File: src/rtl/wash_cycle_sequencer.sv
`default_nettype none
// ============================================================================
// Module   : wash_cycle_sequencer
// Purpose  : Washer program sequencer: fill, agitate, drain, rinse passes and
//            spin. Fill and drain are supervised by a sensor timeout.
// Revision : 1.0  initial release
// ============================================================================
module wash_cycle_sequencer #(
    parameter int AGITATE_CYCLES = 16,
    parameter int SPIN_CYCLES    = 32,
    parameter int FILL_TIMEOUT   = 64,
    parameter int RINSES         = 1
) (
    input  logic       clock,
    input  logic       reset_n,
    input  logic       start,
    input  logic       full,
    input  logic       empty,
    input  logic       dry,
    input  logic       abort,
    output logic       valve,
    output logic       drain,
    output logic       shake_mode,
    output logic       turn_mode,
    output logic       busy,
    output logic       done,
    output logic       fault,
    output logic [3:0] pass
);

    localparam logic [2:0] c_st_idle    = 3'd0;
    localparam logic [2:0] c_st_fill    = 3'd1;
    localparam logic [2:0] c_st_agitate = 3'd2;
    localparam logic [2:0] c_st_drain   = 3'd3;
    localparam logic [2:0] c_st_spin    = 3'd4;
    localparam logic [2:0] c_st_done    = 3'd5;
    localparam logic [2:0] c_st_fault   = 3'd6;

    localparam logic [15:0] c_agitate_last = 16'(AGITATE_CYCLES - 1);
    localparam logic [15:0] c_spin_last    = 16'(SPIN_CYCLES - 1);
    localparam logic [15:0] c_timeout_last = 16'(FILL_TIMEOUT - 1);
    localparam logic [15:0] c_timer_max    = 16'hFFFF;
    localparam logic [3:0]  c_rinses       = 4'(RINSES);

    logic [2:0]  r_state;
    logic [2:0]  w_state_next;
    logic [15:0] r_timer;
    logic [3:0]  r_pass;
    logic [3:0]  w_pass_next;
    logic        w_timed;

    logic r_valve, r_drain, r_shake, r_turn, r_busy, r_done, r_fault;

    assign w_timed = (r_state == c_st_fill) || (r_state == c_st_agitate) ||
                     (r_state == c_st_drain) || (r_state == c_st_spin);

    always_comb begin
        w_state_next = r_state;
        w_pass_next  = r_pass;
        if (abort && (r_state != c_st_idle)) begin
            w_state_next = c_st_idle;
            w_pass_next  = 4'd0;
        end else begin
            case (r_state)
                c_st_idle: begin
                    if (start) begin
                        w_state_next = c_st_fill;
                        w_pass_next  = 4'd0;
                    end
                end
                c_st_fill: begin
                    if (full)
                        w_state_next = c_st_agitate;
                    else if (r_timer == c_timeout_last)
                        w_state_next = c_st_fault;
                end
                c_st_agitate: begin
                    if (r_timer == c_agitate_last)
                        w_state_next = c_st_drain;
                end
                c_st_drain: begin
                    if (empty) begin
                        if (r_pass < c_rinses) begin
                            w_pass_next  = r_pass + 4'd1;
                            w_state_next = c_st_fill;
                        end else begin
                            w_state_next = c_st_spin;
                        end
                    end else if (r_timer == c_timeout_last) begin
                        w_state_next = c_st_fault;
                    end
                end
                c_st_spin: begin
                    if (dry || (r_timer == c_spin_last))
                        w_state_next = c_st_done;
                end
                c_st_done:  w_state_next = c_st_idle;
                c_st_fault: w_state_next = c_st_fault;
                default:    w_state_next = c_st_idle;
            endcase
        end
    end

    // Outputs are registered from the next state so they update with the state register.
    always_ff @(posedge clock or negedge reset_n) begin
        if (!reset_n) begin
            r_state <= c_st_idle;
            r_timer <= 16'd0;
            r_pass  <= 4'd0;
            r_valve <= 1'b0;
            r_drain <= 1'b0;
            r_shake <= 1'b0;
            r_turn  <= 1'b0;
            r_busy  <= 1'b0;
            r_done  <= 1'b0;
            r_fault <= 1'b0;
        end else begin
            r_state <= w_state_next;
            r_pass  <= w_pass_next;
            if (w_state_next != r_state)
                r_timer <= 16'd0;
            else if (w_timed && (r_timer != c_timer_max))
                r_timer <= r_timer + 16'd1;
            r_valve <= (w_state_next == c_st_fill);
            r_shake <= (w_state_next == c_st_agitate);
            r_turn  <= (w_state_next == c_st_spin);
            r_drain <= (w_state_next == c_st_drain) || (w_state_next == c_st_fault);
            r_busy  <= (w_state_next == c_st_fill) || (w_state_next == c_st_agitate) ||
                       (w_state_next == c_st_drain) || (w_state_next == c_st_spin);
            r_done  <= (w_state_next == c_st_done);
            r_fault <= (w_state_next == c_st_fault);
        end
    end

    assign valve      = r_valve;
    assign drain      = r_drain;
    assign shake_mode = r_shake;
    assign turn_mode  = r_turn;
    assign busy       = r_busy;
    assign done       = r_done;
    assign fault      = r_fault;
    assign pass       = r_pass;

endmodule
`default_nettype wire
File: config.mk
export PLATFORM = ihp-sg13g2
export DESIGN_NAME = wash_cycle_sequencer
export DESIGN_NICKNAME = d
export VERILOG_FILES = /design/src/rtl/wash_cycle_sequencer.sv
export SDC_FILE = /design/constraint.sdc
export NUM_CORES = 1
export LEC_CHECK = 0
export BUFFER_PORTS_ARGS = -buffer_cell sg13g2_buf_4
export CAP_MARGIN = 15
export CORE_ASPECT_RATIO = 0.8
export CORE_MARGIN = 20
export CORE_UTILIZATION = 59
export DETAILED_ROUTE_END_ITERATION = 16
export GPL_ROUTABILITY_DRIVEN = 0
export PLACE_DENSITY_LB_ADDON = 0.08
export SLEW_MARGIN = 20
export SYNTH_ARGS = -nofsm -noshare
export SYNTH_HDL_FRONTEND = slang
export SYNTH_SLANG_ARGS = --single-unit
File: constraint.sdc
create_clock -name clock -period 1.46 [get_ports clock]
set_input_delay 0.292 -clock clock [delete_from_list [all_inputs] [get_ports clock]]
set_output_delay 0.292 -clock clock [all_outputs]
set_load 0.02 [all_outputs]
**Yosys cells after proc, flatten, opt, wreduce, memory -nomap -nowiden**

Cells that the tools add are included.

- Register bits: 30
- Bits of input ports: 7
- Output and inout bits: 11

- Add/sub/neg operators: 2
- Order comparisons: 1
- Eq/ne operators: 19
- Mux-type cells: 16
- Reduce and logical (&&, ||, !) cells: 15

Operators by type and width:

| operator | number |
|---|---|
| 16-bit 2-to-1 mux | 2 |
| 3-bit 2-to-1 mux | 8 |
| 3-bit case mux with 6 select lines | 1 |
| 16-bit by 1-bit adder with 16-bit output (second input constant) | 1 |
| 16-bit by 4-bit == test with 1-bit output (second input constant) | 1 |
| 16-bit by 5-bit == test with 1-bit output (second input constant) | 1 |
| 16-bit by 6-bit == test with 1-bit output (second input constant) | 1 |
| 4-bit 2-to-1 mux | 4 |
| 16-bit != test (second input constant) | 1 |
| 3-bit == test (second input constant) | 5 |
| 3-bit by 2-bit == test with 1-bit output (second input constant) | 4 |
| 1-bit logical OR | 8 |
| 4-bit case mux with 2 select lines | 1 |
| 3-bit by 1-bit == test with 1-bit output (second input constant) | 2 |
| 3-bit nonzero test | 2 |
| 4-bit by 1-bit adder with 4-bit output (second input constant) | 1 |
| 4-bit by 1-bit less-than comparator with 1-bit output (second input constant) | 1 |
| 4-bit AND reduction | 1 |
| 3-bit zero test | 1 |
| 3-bit by 1-bit != test with 1-bit output (second input constant) | 1 |
| 3-bit by 2-bit != test with 1-bit output (second input constant) | 1 |
| 3-bit != test | 1 |
| 3-bit != test (second input constant) | 1 |
| 1-bit logical AND | 2 |
| 2-bit nonzero test | 1 |

**Longest topological paths before layout**

Gate-level depths: netlist (run 1).

- Word-level depth: 9
- Depth in mapped cells: 9

**Least setup slack after synthesis (run 1)**

Ideal clock, no wire load.

- Path kind: reg-to-reg
- Start point: register r_timer[12]
- End point: register r_shake, in the netlist shake_mode
- Library setup time: 0.120 ns
- Arrival: 1.186 ns
- Data required time: 1.340 ns
- Slack: 0.154 ns
- Cell stages (with the launch flop): 7
- Path buffers: 0
- Period minus slack after synthesis: 1.306 ns
- Cell sequence: dfrbpq_1 -> or4_1 -> nor4_2 -> nand2_2 -> a221oi_1 -> and2_2 -> and4_1

- Cells in the longest elaborated chain, start to end: 6

RTL lines:

| element | line | text |
|---|---|---|
| start, declared | 47 | `logic [15:0] r_timer;` |
| start signal, assigned | 123 | `r_timer <= r_timer + 16'd1;` |
| 16-bit by 6-bit == test with 1-bit output / 16-bit by 5-bit == test with 1-bit output (equally long branches) | 74, 89, 94 |  |
| 3-bit 2-to-1 mux / 1-bit logical OR (equally long branches) | 74, 89, 94 |  |
| 3-bit 2-to-1 mux, on equally long branches | 82, 72, 94 |  |
| 3-bit case mux with 6 select lines * | 64 | `case (r_state)` |
| 3-bit 2-to-1 mux * | 60 | `if (abort && (r_state != c_st_idle)) begin` |
| 3-bit by 2-bit == test with 1-bit output * | 125 | `r_shake <= (w_state_next == c_st_agitate);` |
| end signal, assigned | 125 |  |
| end, declared | 52 | `logic r_valve, r_drain, r_shake, r_turn, r_busy, r_done, r_fault;` |

Mark *: on every way between the ends. The rest lies on a longest branch, timed or not.
A chain may end at the register's enable or synchronous reset.

**Worst setup path in the final report (run 1)**

- Start point: register r_timer[11]
- End point: register r_timer[13]

- Cells in the longest elaborated chain, start to end: 7

RTL lines:

| element | line | text |
|---|---|---|
| 16-bit by 6-bit == test with 1-bit output / 16-bit by 5-bit == test with 1-bit output (equally long branches) | 74, 89, 94 |  |
| 3-bit 2-to-1 mux / 1-bit logical OR (equally long branches) | 74, 89, 94 |  |
| 3-bit 2-to-1 mux, on equally long branches | 82, 72, 94 |  |
| 3-bit case mux with 6 select lines | 64 |  |
| 3-bit 2-to-1 mux | 60 |  |
| 3-bit != test | 120 | `if (w_state_next != r_state)` |
| 16-bit 2-to-1 mux / 2-bit nonzero test (equally long branches) | - |  |

Several ways; a longest one is shown, not always the timed one. The select of a mux whose other input is x is not followed.

==> results.yml, run 1 <==
outcome:
  status: "complete, no violations"
routing:
  vias_per_cell: 6.498
  metal2_length_mm: 2.874
  detail-route-antenna-nets: 0
  via_count: 1657
  highest-signal-layer: "Metal4"
  total_wire_length_mm: 6.006
  drt-wirelength-per-cell_um: 23.55
  metal4_wirelength_um: 435
  post-route-drc-count: 0
  dr.first_iter.drc_count: 110
  number_of_detailed_route_iterations_in_the_first_pass: 4
  amount_of_wire_on_metal3_after_detailed_routing_mm: 2.695
synth:
  synthCells: 197
  ys_seq_area_frac: 0.4634
  synthDistinctLibCells: 33
  synth_net_count: 204
  synthesis.area_per_instance_sq_um: 16.10
  synth-seq-cells: 30
  synth_warnings: 1
  synth_area_sq_um: 3172
pwr:
  p_per_area_nw_per_um2: 652.8
  report.power.total_uw: 2475
  static-leakage-power_uw: 0.09509
  vdd.ir_drop.worst_v: 0.005213
cts:
  cts_htree_levels: 3
  clock_tree.root_cell: "buf_4"
  cts-buffers-inserted: 9
  worst_skew_pair.late_latency_ns: 0.22
  cts.path.max_buffers: 2
  clock_sinks: 30
  cts_hold_repair.buffers: 0
  tritoncts: "done"
  clk_pin_slew_worst_setup_hold_paths_ns: 0.04
global_route:
  grtUsageTotal: 0.06902
  grt_overflow: 0
  grt_first_pass_wirelength_mm: 9.648
  grt_max_degree: 9
  grt_pass1_vias: 1660
  grt_antenna_before_repair: 0
floorplan:
  top_level_ports: 18
  core_area_sq_um: 4935
  total_number_of_tap_cells: 0
  dieHeight_um: 105.6
  die_area_sq_um: 12880
  fp-row-count: 16
  starting_density: 0.6426
  die_x_um: 122.0
min_path:
  min_from: "abort"
  worstHoldPathCells: 2
  min-delay-path-class: "in -> reg"
  min_to: "done"
critical_path:
  critical_path_peak_fanout: 6
  crit_type: "reg -> reg"
  worst_r2r_endpoint: "r_timer[13]"
  timing.critical_path.arrival_ns: 1.52
  reg2regPathDepth: 8
  reg2reg_from: "r_timer[11]"
  cp_data_required_time_ns: 1.57
  critPathLaunchType: "flop"
  reg2reg_slack_ns: 0.05
  setup.worst_path.end_class: "flop"
sta:
  final-hold-violation-count: 0
  number_of_max_slew_violations_in_the_final_report: 0
  fanout_violations: 0
  setup_tns_final_ns: 0
  final-setup-viol-count: 0
  rsz0062_at_grt: "yes"
  max_freq_mhz: 707.4
  final_min_period_over_clock_period: 0.9683
  finalHoldWorstSlack_ns: 0.2394
  period_minus_slack_ns: 1.414
  max_slew.worst_pin.slew_ns: 0.2533
  max-slew-margin-rel: 0.8990
  worst_clock_skew_ns: 0.004347
layout:
  nets: 262
  layout-drive-gt1-share: 0.1804
  syn_to_final_growth_pct: 19.57
  utilization: 0.7684
  diodes: 0
  layout.area.seq_sq_um: 1475
  layout.cells.most_common: "buf_1"
  commonest_cells_after_routing_fill_and_taps_aside: "buf_1 (29), dfrbpq_1 (27), buf_4 (27)"
  fill_cells: 215
  multi_input_comb_area_sq_um: 1564
placement:
  io_buffer_count: 17
  post-dp-hpwl_mm: 4.781
flow_run:
  max-cap-violations: 0
==> stage by stage <==
step / setup WS, ns / std cells / area, sq um
2_1_floorplan: 0.1540 / 197 / 3172
6_report: 0.04630 / 255 / 3792
5_1_grt: -0.04182 / 255 / 3792
3_3_place_gp: 0.05063 / 239 / 3554
4_1_cts: 0.001341 / 251 / 3712
3_5_place_dp: -0.04598 / 239 / 3554
==> area by class of cell <==
class,instances,share of cell area
multi-input combinational,148,0.4124
inverter,13,0.01866
timing repair buffer,53,0.1426
clock inverter,2,0.002871
clock buffer,9,0.03445
sequential,30,0.3890
==> worst max-delay path: stages, from the launching register on <==
cell	delay [ns]
dfrbpq_2	0.20
or4_1	0.25
nor3_2	0.16
a221oi_1	0.13
a221oi_1	0.15
a221oi_1	0.12
buf_2	0.12
buf_4	0.09
and3_1	0.07
==> registers in the layout, summed over array words and instances, names as in the netlist <==
register    cells
busy            1
done            1
drain           1
fault           1
pass            4
r_state         3
r_timer        16
shake_mode      1
turn_mode       1
valve           1
==> power by group <==
group          switching [uW]  internal, uW
sequential               48.3          1260
clock                     184           228
combinational             408           347
==> cells in the mapped netlist <==
cell type / n / share of area
or3_1: 2 / 0.0080
mux2_1: 3 / 0.017
o21ai_1: 8 / 0.023
a21oi_1: 12 / 0.034
nor4_1: 2 / 0.0069
inv_1: 13 / 0.022
nor3_1: 6 / 0.017
or4_1: 2 / 0.0092
dfrbpq_1: 30 / 0.46
a22oi_1: 3 / 0.010
nor2b_1: 3 / 0.0086
buf_1: 1 / 0.0023
nand2_2: 1 / 0.0034
and2_1: 24 / 0.069
buf_8: 2 / 0.015
a21o_1: 3 / 0.012
nor2_1: 17 / 0.039
and3_1: 7 / 0.028
buf_2: 1 / 0.0029
nand4_1: 7 / 0.024
and4_1: 4 / 0.018
nand3_1: 2 / 0.0057
a221oi_1: 7 / 0.032
nand2b_1: 3 / 0.0086
buf_4: 2 / 0.0092
nand3b_1: 1 / 0.0040
xnor2_1: 4 / 0.018
and2_2: 1 / 0.0034
nor4_2: 3 / 0.021
nand2_1: 17 / 0.039
mux2_2: 1 / 0.0063
or2_1: 2 / 0.0057
xor2_1: 3 / 0.014
==> routing by layer <==
metal   vias up  global-route usage
Metal5        -                   0
Metal4        0            0.004089
Metal3       87              0.1072
Metal2      732              0.1729
Metal1      838                   -
==> repair_timing <==
item	CTS	global route
endpoints found under the setup margin	16	20
setup buffers	1	4
endpoints found under the hold margin	0	0
gates resized for setup	2	10
pin swaps	2	6
==> cell families (layout without fill, tap and decap cells) <==
logic type	Yosys count	in the layout	synth area share
buf+inv	19	77	0.05149
simple gates	104	104	0.3181
flops	30	30	0.4634
mux	4	4	0.02346
xor+xnor	7	7	0.03204
compound gates	33	33	0.1115
==> worst max path at each step <==
stage                startpoint           to  slack [ns]
detailed placement  r_timer[11]  r_timer[13]       -0.05
global route        r_timer[13]   r_timer[4]       -0.04
finish              r_timer[11]  r_timer[13]        0.05
CTS                  r_timer[2]   r_timer[4]       0.001
floorplan           r_timer[12]   shake_mode        0.15
global placement    r_timer[11]   shake_mode        0.05
Power figures use the tool's default switching activity.
==> inputs of run 2 (changes only) <==
--- a/config.mk
+++ b/config.mk
@@ -9,7 +9,7 @@
 export CAP_MARGIN = 15
 export CORE_ASPECT_RATIO = 0.8
 export CORE_MARGIN = 20
-export CORE_UTILIZATION = 59
+export CORE_UTILIZATION = 40
 export DETAILED_ROUTE_END_ITERATION = 16
 export GPL_ROUTABILITY_DRIVEN = 0
 export PLACE_DENSITY_LB_ADDON = 0.08
==> run 2 against run 1 <==
Effect of this change: final cell count is 2.0% lower; design area is 2.2% lower; utilization down 27 points; non-clock buffer count down 5; hold slack lost 0.0092 ns; die area rose by 30%; power decreased by 3.3%; clock power is 2% higher; clock-buffer cell count is the same; routed wire length fell by 4.0%; largest power group unchanged.
==> results.yml, run 2 (same netlist as run 1, synthesis figures left out) <==
outcome:
  status: "complete, no violations"
critical_path:
  setup.worst_path.end_class: "flop"
  reg2regPathDepth: 6
  crit_type: "reg -> reg"
  cp_data_required_time_ns: 1.56
  worst_r2r_endpoint: "shake_mode"
  timing.critical_path.arrival_ns: 1.50
  critical_path_peak_fanout: 4
  reg2reg_from: "r_timer[12]"
  critPathLaunchType: "flop"
  reg2reg_slack_ns: 0.06
placement:
  io_buffer_count: 17
  post-dp-hpwl_mm: 4.563
  detailedPlace.worstSlack_ns: 0.009911
  post-place-cells: 235
sta:
  max-slew-margin-rel: 0.8947
  period_minus_slack_ns: 1.405
  final_min_period_over_clock_period: 0.9620
  final-hold-violation-count: 0
  setup_tns_final_ns: 0
  number_of_max_slew_violations_in_the_final_report: 0
  max_slew.worst_pin.slew_ns: 0.2639
  final-setup-viol-count: 0
  max_freq_mhz: 712.0
  fanout_violations: 0
  worst_clock_skew_ns: 0.006077
  setup_slack_ns: 0.05549
layout:
  largest_reg_flops: 16
  commonest_cells_after_routing_fill_and_taps_aside: "dfrbpq_1 (27), buf_1 (27), buf_4 (26)"
  final_cell_count_no_fill: 250
  layout-drive-gt1-share: 0.1600
  largest-register: "r_timer"
  nets: 257
  diodes: 0
  fill_cells: 460
  syn_to_final_growth_pct: 16.88
  utilization: 0.4935
min_path:
  min_to: "done"
  min_from: "abort"
  worstHoldPathCells: 2
  min-delay-path-class: "in -> reg"
cts:
  cts.path.max_buffers: 2
  cts_htree_levels: 3
  worst_skew_pair.late_latency_ns: 0.22
  clock_sinks: 30
  cts-buffers-inserted: 9
  clock_tree.root_cell: "buf_4"
  tritoncts: "done"
  clk_pin_slew_worst_setup_hold_paths_ns: 0.04
pwr:
  p_per_area_nw_per_um2: 645.8
  report.power.total_uw: 2394
  static-leakage-power_uw: 0.2531
  vdd.ir_drop.worst_v: 0.006886
routing:
  dr.first_iter.drc_count: 45
  metal2_length_mm: 2.803
  vias_per_cell: 6.128
  detail-route-antenna-nets: 0
  drt-wirelength-per-cell_um: 23.05
  metal4_wirelength_um: 47
  amount_of_wire_on_metal3_after_detailed_routing_mm: 2.913
  number_of_detailed_route_iterations_in_the_first_pass: 4
  post-route-drc-count: 0
  highest-signal-layer: "Metal4"
  via_count: 1532
  total_wire_length_mm: 5.763
global_route:
  grt_pass1_vias: 1660
  grt_first_pass_wirelength_mm: 9.554
  grt_max_degree: 9
  grtUsageTotal: 0.05037
  grt_antenna_before_repair: 0
  grt_overflow: 0
floorplan:
  dieHeight_um: 119.6
  core_area_sq_um: 7512
  fp-row-count: 20
  starting_density: 0.4222
  die_area_sq_um: 16700
  die_x_um: 139.6
  total_number_of_tap_cells: 0
  top_level_ports: 18
flow_run:
  max-cap-violations: 0
## run 2: worst max path at each step
stage,slack [ns],start,to
3_5_place_dp,0.01,r_timer[11],shake_mode
2_1_floorplan,0.15,r_timer[12],shake_mode
6_report,0.06,r_timer[12],shake_mode
3_3_place_gp,0.0002,r_timer[11],shake_mode
4_1_cts,0.004,r_timer[11],shake_mode
5_1_grt,-0.004,r_timer[12],shake_mode
## run 2: power breakdown
group          internal, uW  switching (uW)  total, uW
logic                   289             381        669
registers              1260            45.3       1300
clock network           229             194        423
## run 2: metal layers
metal	up-vias	global-route usage
Metal5	-	0
Metal4	0	0
Metal3	12	0.09068
Metal2	701	0.1134
Metal1	819	-
## run 2: worst max-delay path, stage by stage (launching register included)
cell	delay (ns)
dfrbpq_1	0.18
or4_1	0.25
nor4_2	0.18
nand2_2	0.09
a221oi_1	0.24
and2_2	0.19
and4_1	0.15
## run 2: metrics by stage
| step | area, sq um | hold slack, ns |
|---|---|---|
| floorplan | 3172 | 0.2779 |
| global placement | 3525 | 0.2894 |
| detailed placement | 3525 | 0.2976 |
| CTS | 3667 | 0.2226 |
| global route | 3707 | 0.2111 |
| finish | 3707 | 0.2302 |
## run 2: timing repair
item	4_1_cts	5_1_grt
hold buffers	0	0
endpoints found under the hold margin	0	0
setup buffers	0	4
resized for setup	0	6
setup endpoints to repair	1	21
pin swaps	1	5
## run 2: layout make-up
type	count	area [sq um]	area share
repair buffers	48	479.0	0.1292
flip-flops and latches	30	1475	0.3979
multi-input cells	148	1540	0.4156
clock buffers	9	130.6	0.03524
clock inverters	2	10.89	0.002937
inverters	13	70.76	0.01909
==> inputs of run 3 (changes only) <==
--- a/config.mk
+++ b/config.mk
@@ -13,6 +13,7 @@
 export DETAILED_ROUTE_END_ITERATION = 16
 export GPL_ROUTABILITY_DRIVEN = 0
 export PLACE_DENSITY_LB_ADDON = 0.08
+export REMOVE_ABC_BUFFERS = 1
 export SLEW_MARGIN = 20
 export SYNTH_ARGS = -nofsm -noshare
 export SYNTH_HDL_FRONTEND = slang
==> run 3 against run 2 <==
Effect of this change: utilization up 2.7 points; combinational power grew 15%; critical path type unchanged; non-clock buffer count grew 20; critical endpoint is now r_timer[3]; first-iteration DRC count rose by 42%; clock power about the same; sequential power hardly changed; clock-buffer cell count did not move; sequential cell count unchanged; global-route usage is 0.38 points higher; sequential share of layout area fell by 2.1 points.
==> results.yml, run 3 (same netlist as run 1, synthesis figures left out) <==
routing:
  drt-wirelength-per-cell_um: 22.86
  total_wire_length_mm: 6.172
  number_of_detailed_route_iterations_in_the_first_pass: 4
  metal2_length_mm: 3.043
  post-route-drc-count: 0
  amount_of_wire_on_metal3_after_detailed_routing_mm: 2.838
  metal4_wirelength_um: 266
  detail-route-antenna-nets: 0
  via_count: 1683
  dr.first_iter.drc_count: 64
  vias_per_cell: 6.233
cts:
  cts_hold_repair.buffers: 0
  cts_htree_levels: 3
  worst_skew_pair.late_latency_ns: 0.22
  cts.path.max_buffers: 2
  cts-buffers-inserted: 9
  clock_tree.root_cell: "buf_4"
  clock_sinks: 30
  tritoncts: "done"
  clk_pin_slew_worst_setup_hold_paths_ns: 0.04
layout:
  largest_reg_flops: 16
  nets: 277
  commonest_cells_after_routing_fill_and_taps_aside: "buf_1 (39), dfrbpq_1 (28), buf_4 (26)"
  final_cell_count_no_fill: 270
  syn_to_final_growth_pct: 23.17
  multi_input_comb_area_sq_um: 1568
  layout-drive-gt1-share: 0.1889
  layout.cells.most_common: "buf_1"
  diodes: 0
  fill_cells: 444
  utilization: 0.5200
  largest-register: "r_timer"
  layout.area.seq_sq_um: 1473
critical_path:
  timing.critical_path.arrival_ns: 1.49
  crit_type: "reg -> reg"
  critical_path_peak_fanout: 6
  cp_data_required_time_ns: 1.57
  critPathLaunchType: "flop"
  setup.worst_path.end_class: "flop"
min_path:
  min-delay-path-class: "in -> async"
sta:
  rsz0062_at_grt: "yes"
  max-slew-margin-rel: 0.9089
  final_min_period_over_clock_period: 0.9446
  final-hold-violation-count: 0
  max_slew.worst_pin.slew_ns: 0.2284
  final-setup-viol-count: 0
  setup_slack_ns: 0.08090
  fanout_violations: 0
  setup_tns_final_ns: 0
  number_of_max_slew_violations_in_the_final_report: 0
  max_freq_mhz: 725.1
  period_minus_slack_ns: 1.379
  worst_clock_skew_ns: 0.003444
floorplan:
  top_level_ports: 18
  fp-row-count: 20
  core_area_sq_um: 7512
  dieHeight_um: 119.6
  die_x_um: 139.6
  die_area_sq_um: 16700
  total_number_of_tap_cells: 0
  starting_density: 0.4222
global_route:
  grt_antenna_before_repair: 0
  grt_first_pass_wirelength_mm: 9.936
  grt_overflow: 0
  grt_pass1_vias: 1676
  grt_max_degree: 9
  grtUsageTotal: 0.05415
pwr:
  vdd.ir_drop.worst_v: 0.007690
  static-leakage-power_uw: 0.2434
  part_of_the_power_in_combinational_logic: 0.310
  report.power.total_uw: 2495
  cellInternalPower_uw: 1842
  sw_frac_of_total: 0.2617
  p_per_area_nw_per_um2: 638.8
  seq_power_share: 0.521
  switching_power_uw: 653.0
  clkPwrFrac: 0.170
placement:
  detailedPlace.worstSlack_ns: -0.02328
  io_buffer_count: 17
  post-dp-hpwl_mm: 4.625
  post-place-cells: 248
flow_run:
  max-cap-violations: 0
outcome:
  status: "complete, no violations"
==> run 3: cell count changes in the layout (fill, tap and decap cells not counted), sizes merged <==
| cell | change |
|---|---|
| buf | +20 |
==> run 3: worst max-delay path, stage by stage (launching register included) <==
cell and delay, ns:
dfrbpq_1 0.18, or4_1 0.26, nor3_2 0.15, a221oi_1 0.10
a221oi_1 0.16, a221oi_1 0.11, buf_2 0.13, buf_2 0.10
and2_1 0.08
==> run 3: routing by layer <==
layer	track usage	part of all wire	up-vias
Metal1	-	-	866
Metal3	0.09447	0.46	60
Metal5	0	0.0039	-
Metal2	0.1260	0.49	754
Metal4	0	0.043	3
==> run 3: layout make-up <==
class                           count  area share
Sequential cell                    30      0.3771
Clock inverter                      2    0.002787
Multi-Input combinational cell    148      0.4013
Timing Repair Buffer               68      0.1672
Clock buffer                        9     0.03344
Inverter                           13     0.01811
==> run 3: power groups by stage <==
stage	sequential, uW	clock, uW	combinational (uW)
2_1_floorplan	1350	0	348
5_1_grt	1310	477	845
3_3_place_gp	1310	0	696
4_1_cts	1300	442	718
6_report	1300	423	772
3_5_place_dp	1310	0	699
==> run 3: what timing repair did <==
item | in CTS | in global routing
gates cloned | 0 | 0
setup buffers | 1 | 10
hold endpoints to repair | 0 | 0
resized for setup | 0 | 14
pin swaps | 0 | 11
endpoints found under the setup margin | 15 | 20
==> run 3: path summary, 6_finish.rpt <==
path,from,to,slack (ns),cells after the start
setup / recovery,r_timer[12],r_timer[3],0.08,8
hold / removal,reset_n,drain,0.28,1
setup reg to reg,r_timer[12],r_timer[3],0.08,8
hold reg to reg,r_timer[15],r_timer[15],0.32,2
max in group asynchronous,reset_n,r_timer[4],0.88,2
min in group clock,r_timer[15],r_timer[15],0.32,2
==> run 3: stage by stage <==
step	area (sq um)	hold slack (ns)
final	3906	0.2833
after global placement	3636	0.2892
after floorplan	3079	0.2779
after CTS	3787	0.2688
after detailed placement	3636	0.2915
after global routing	3906	0.2535
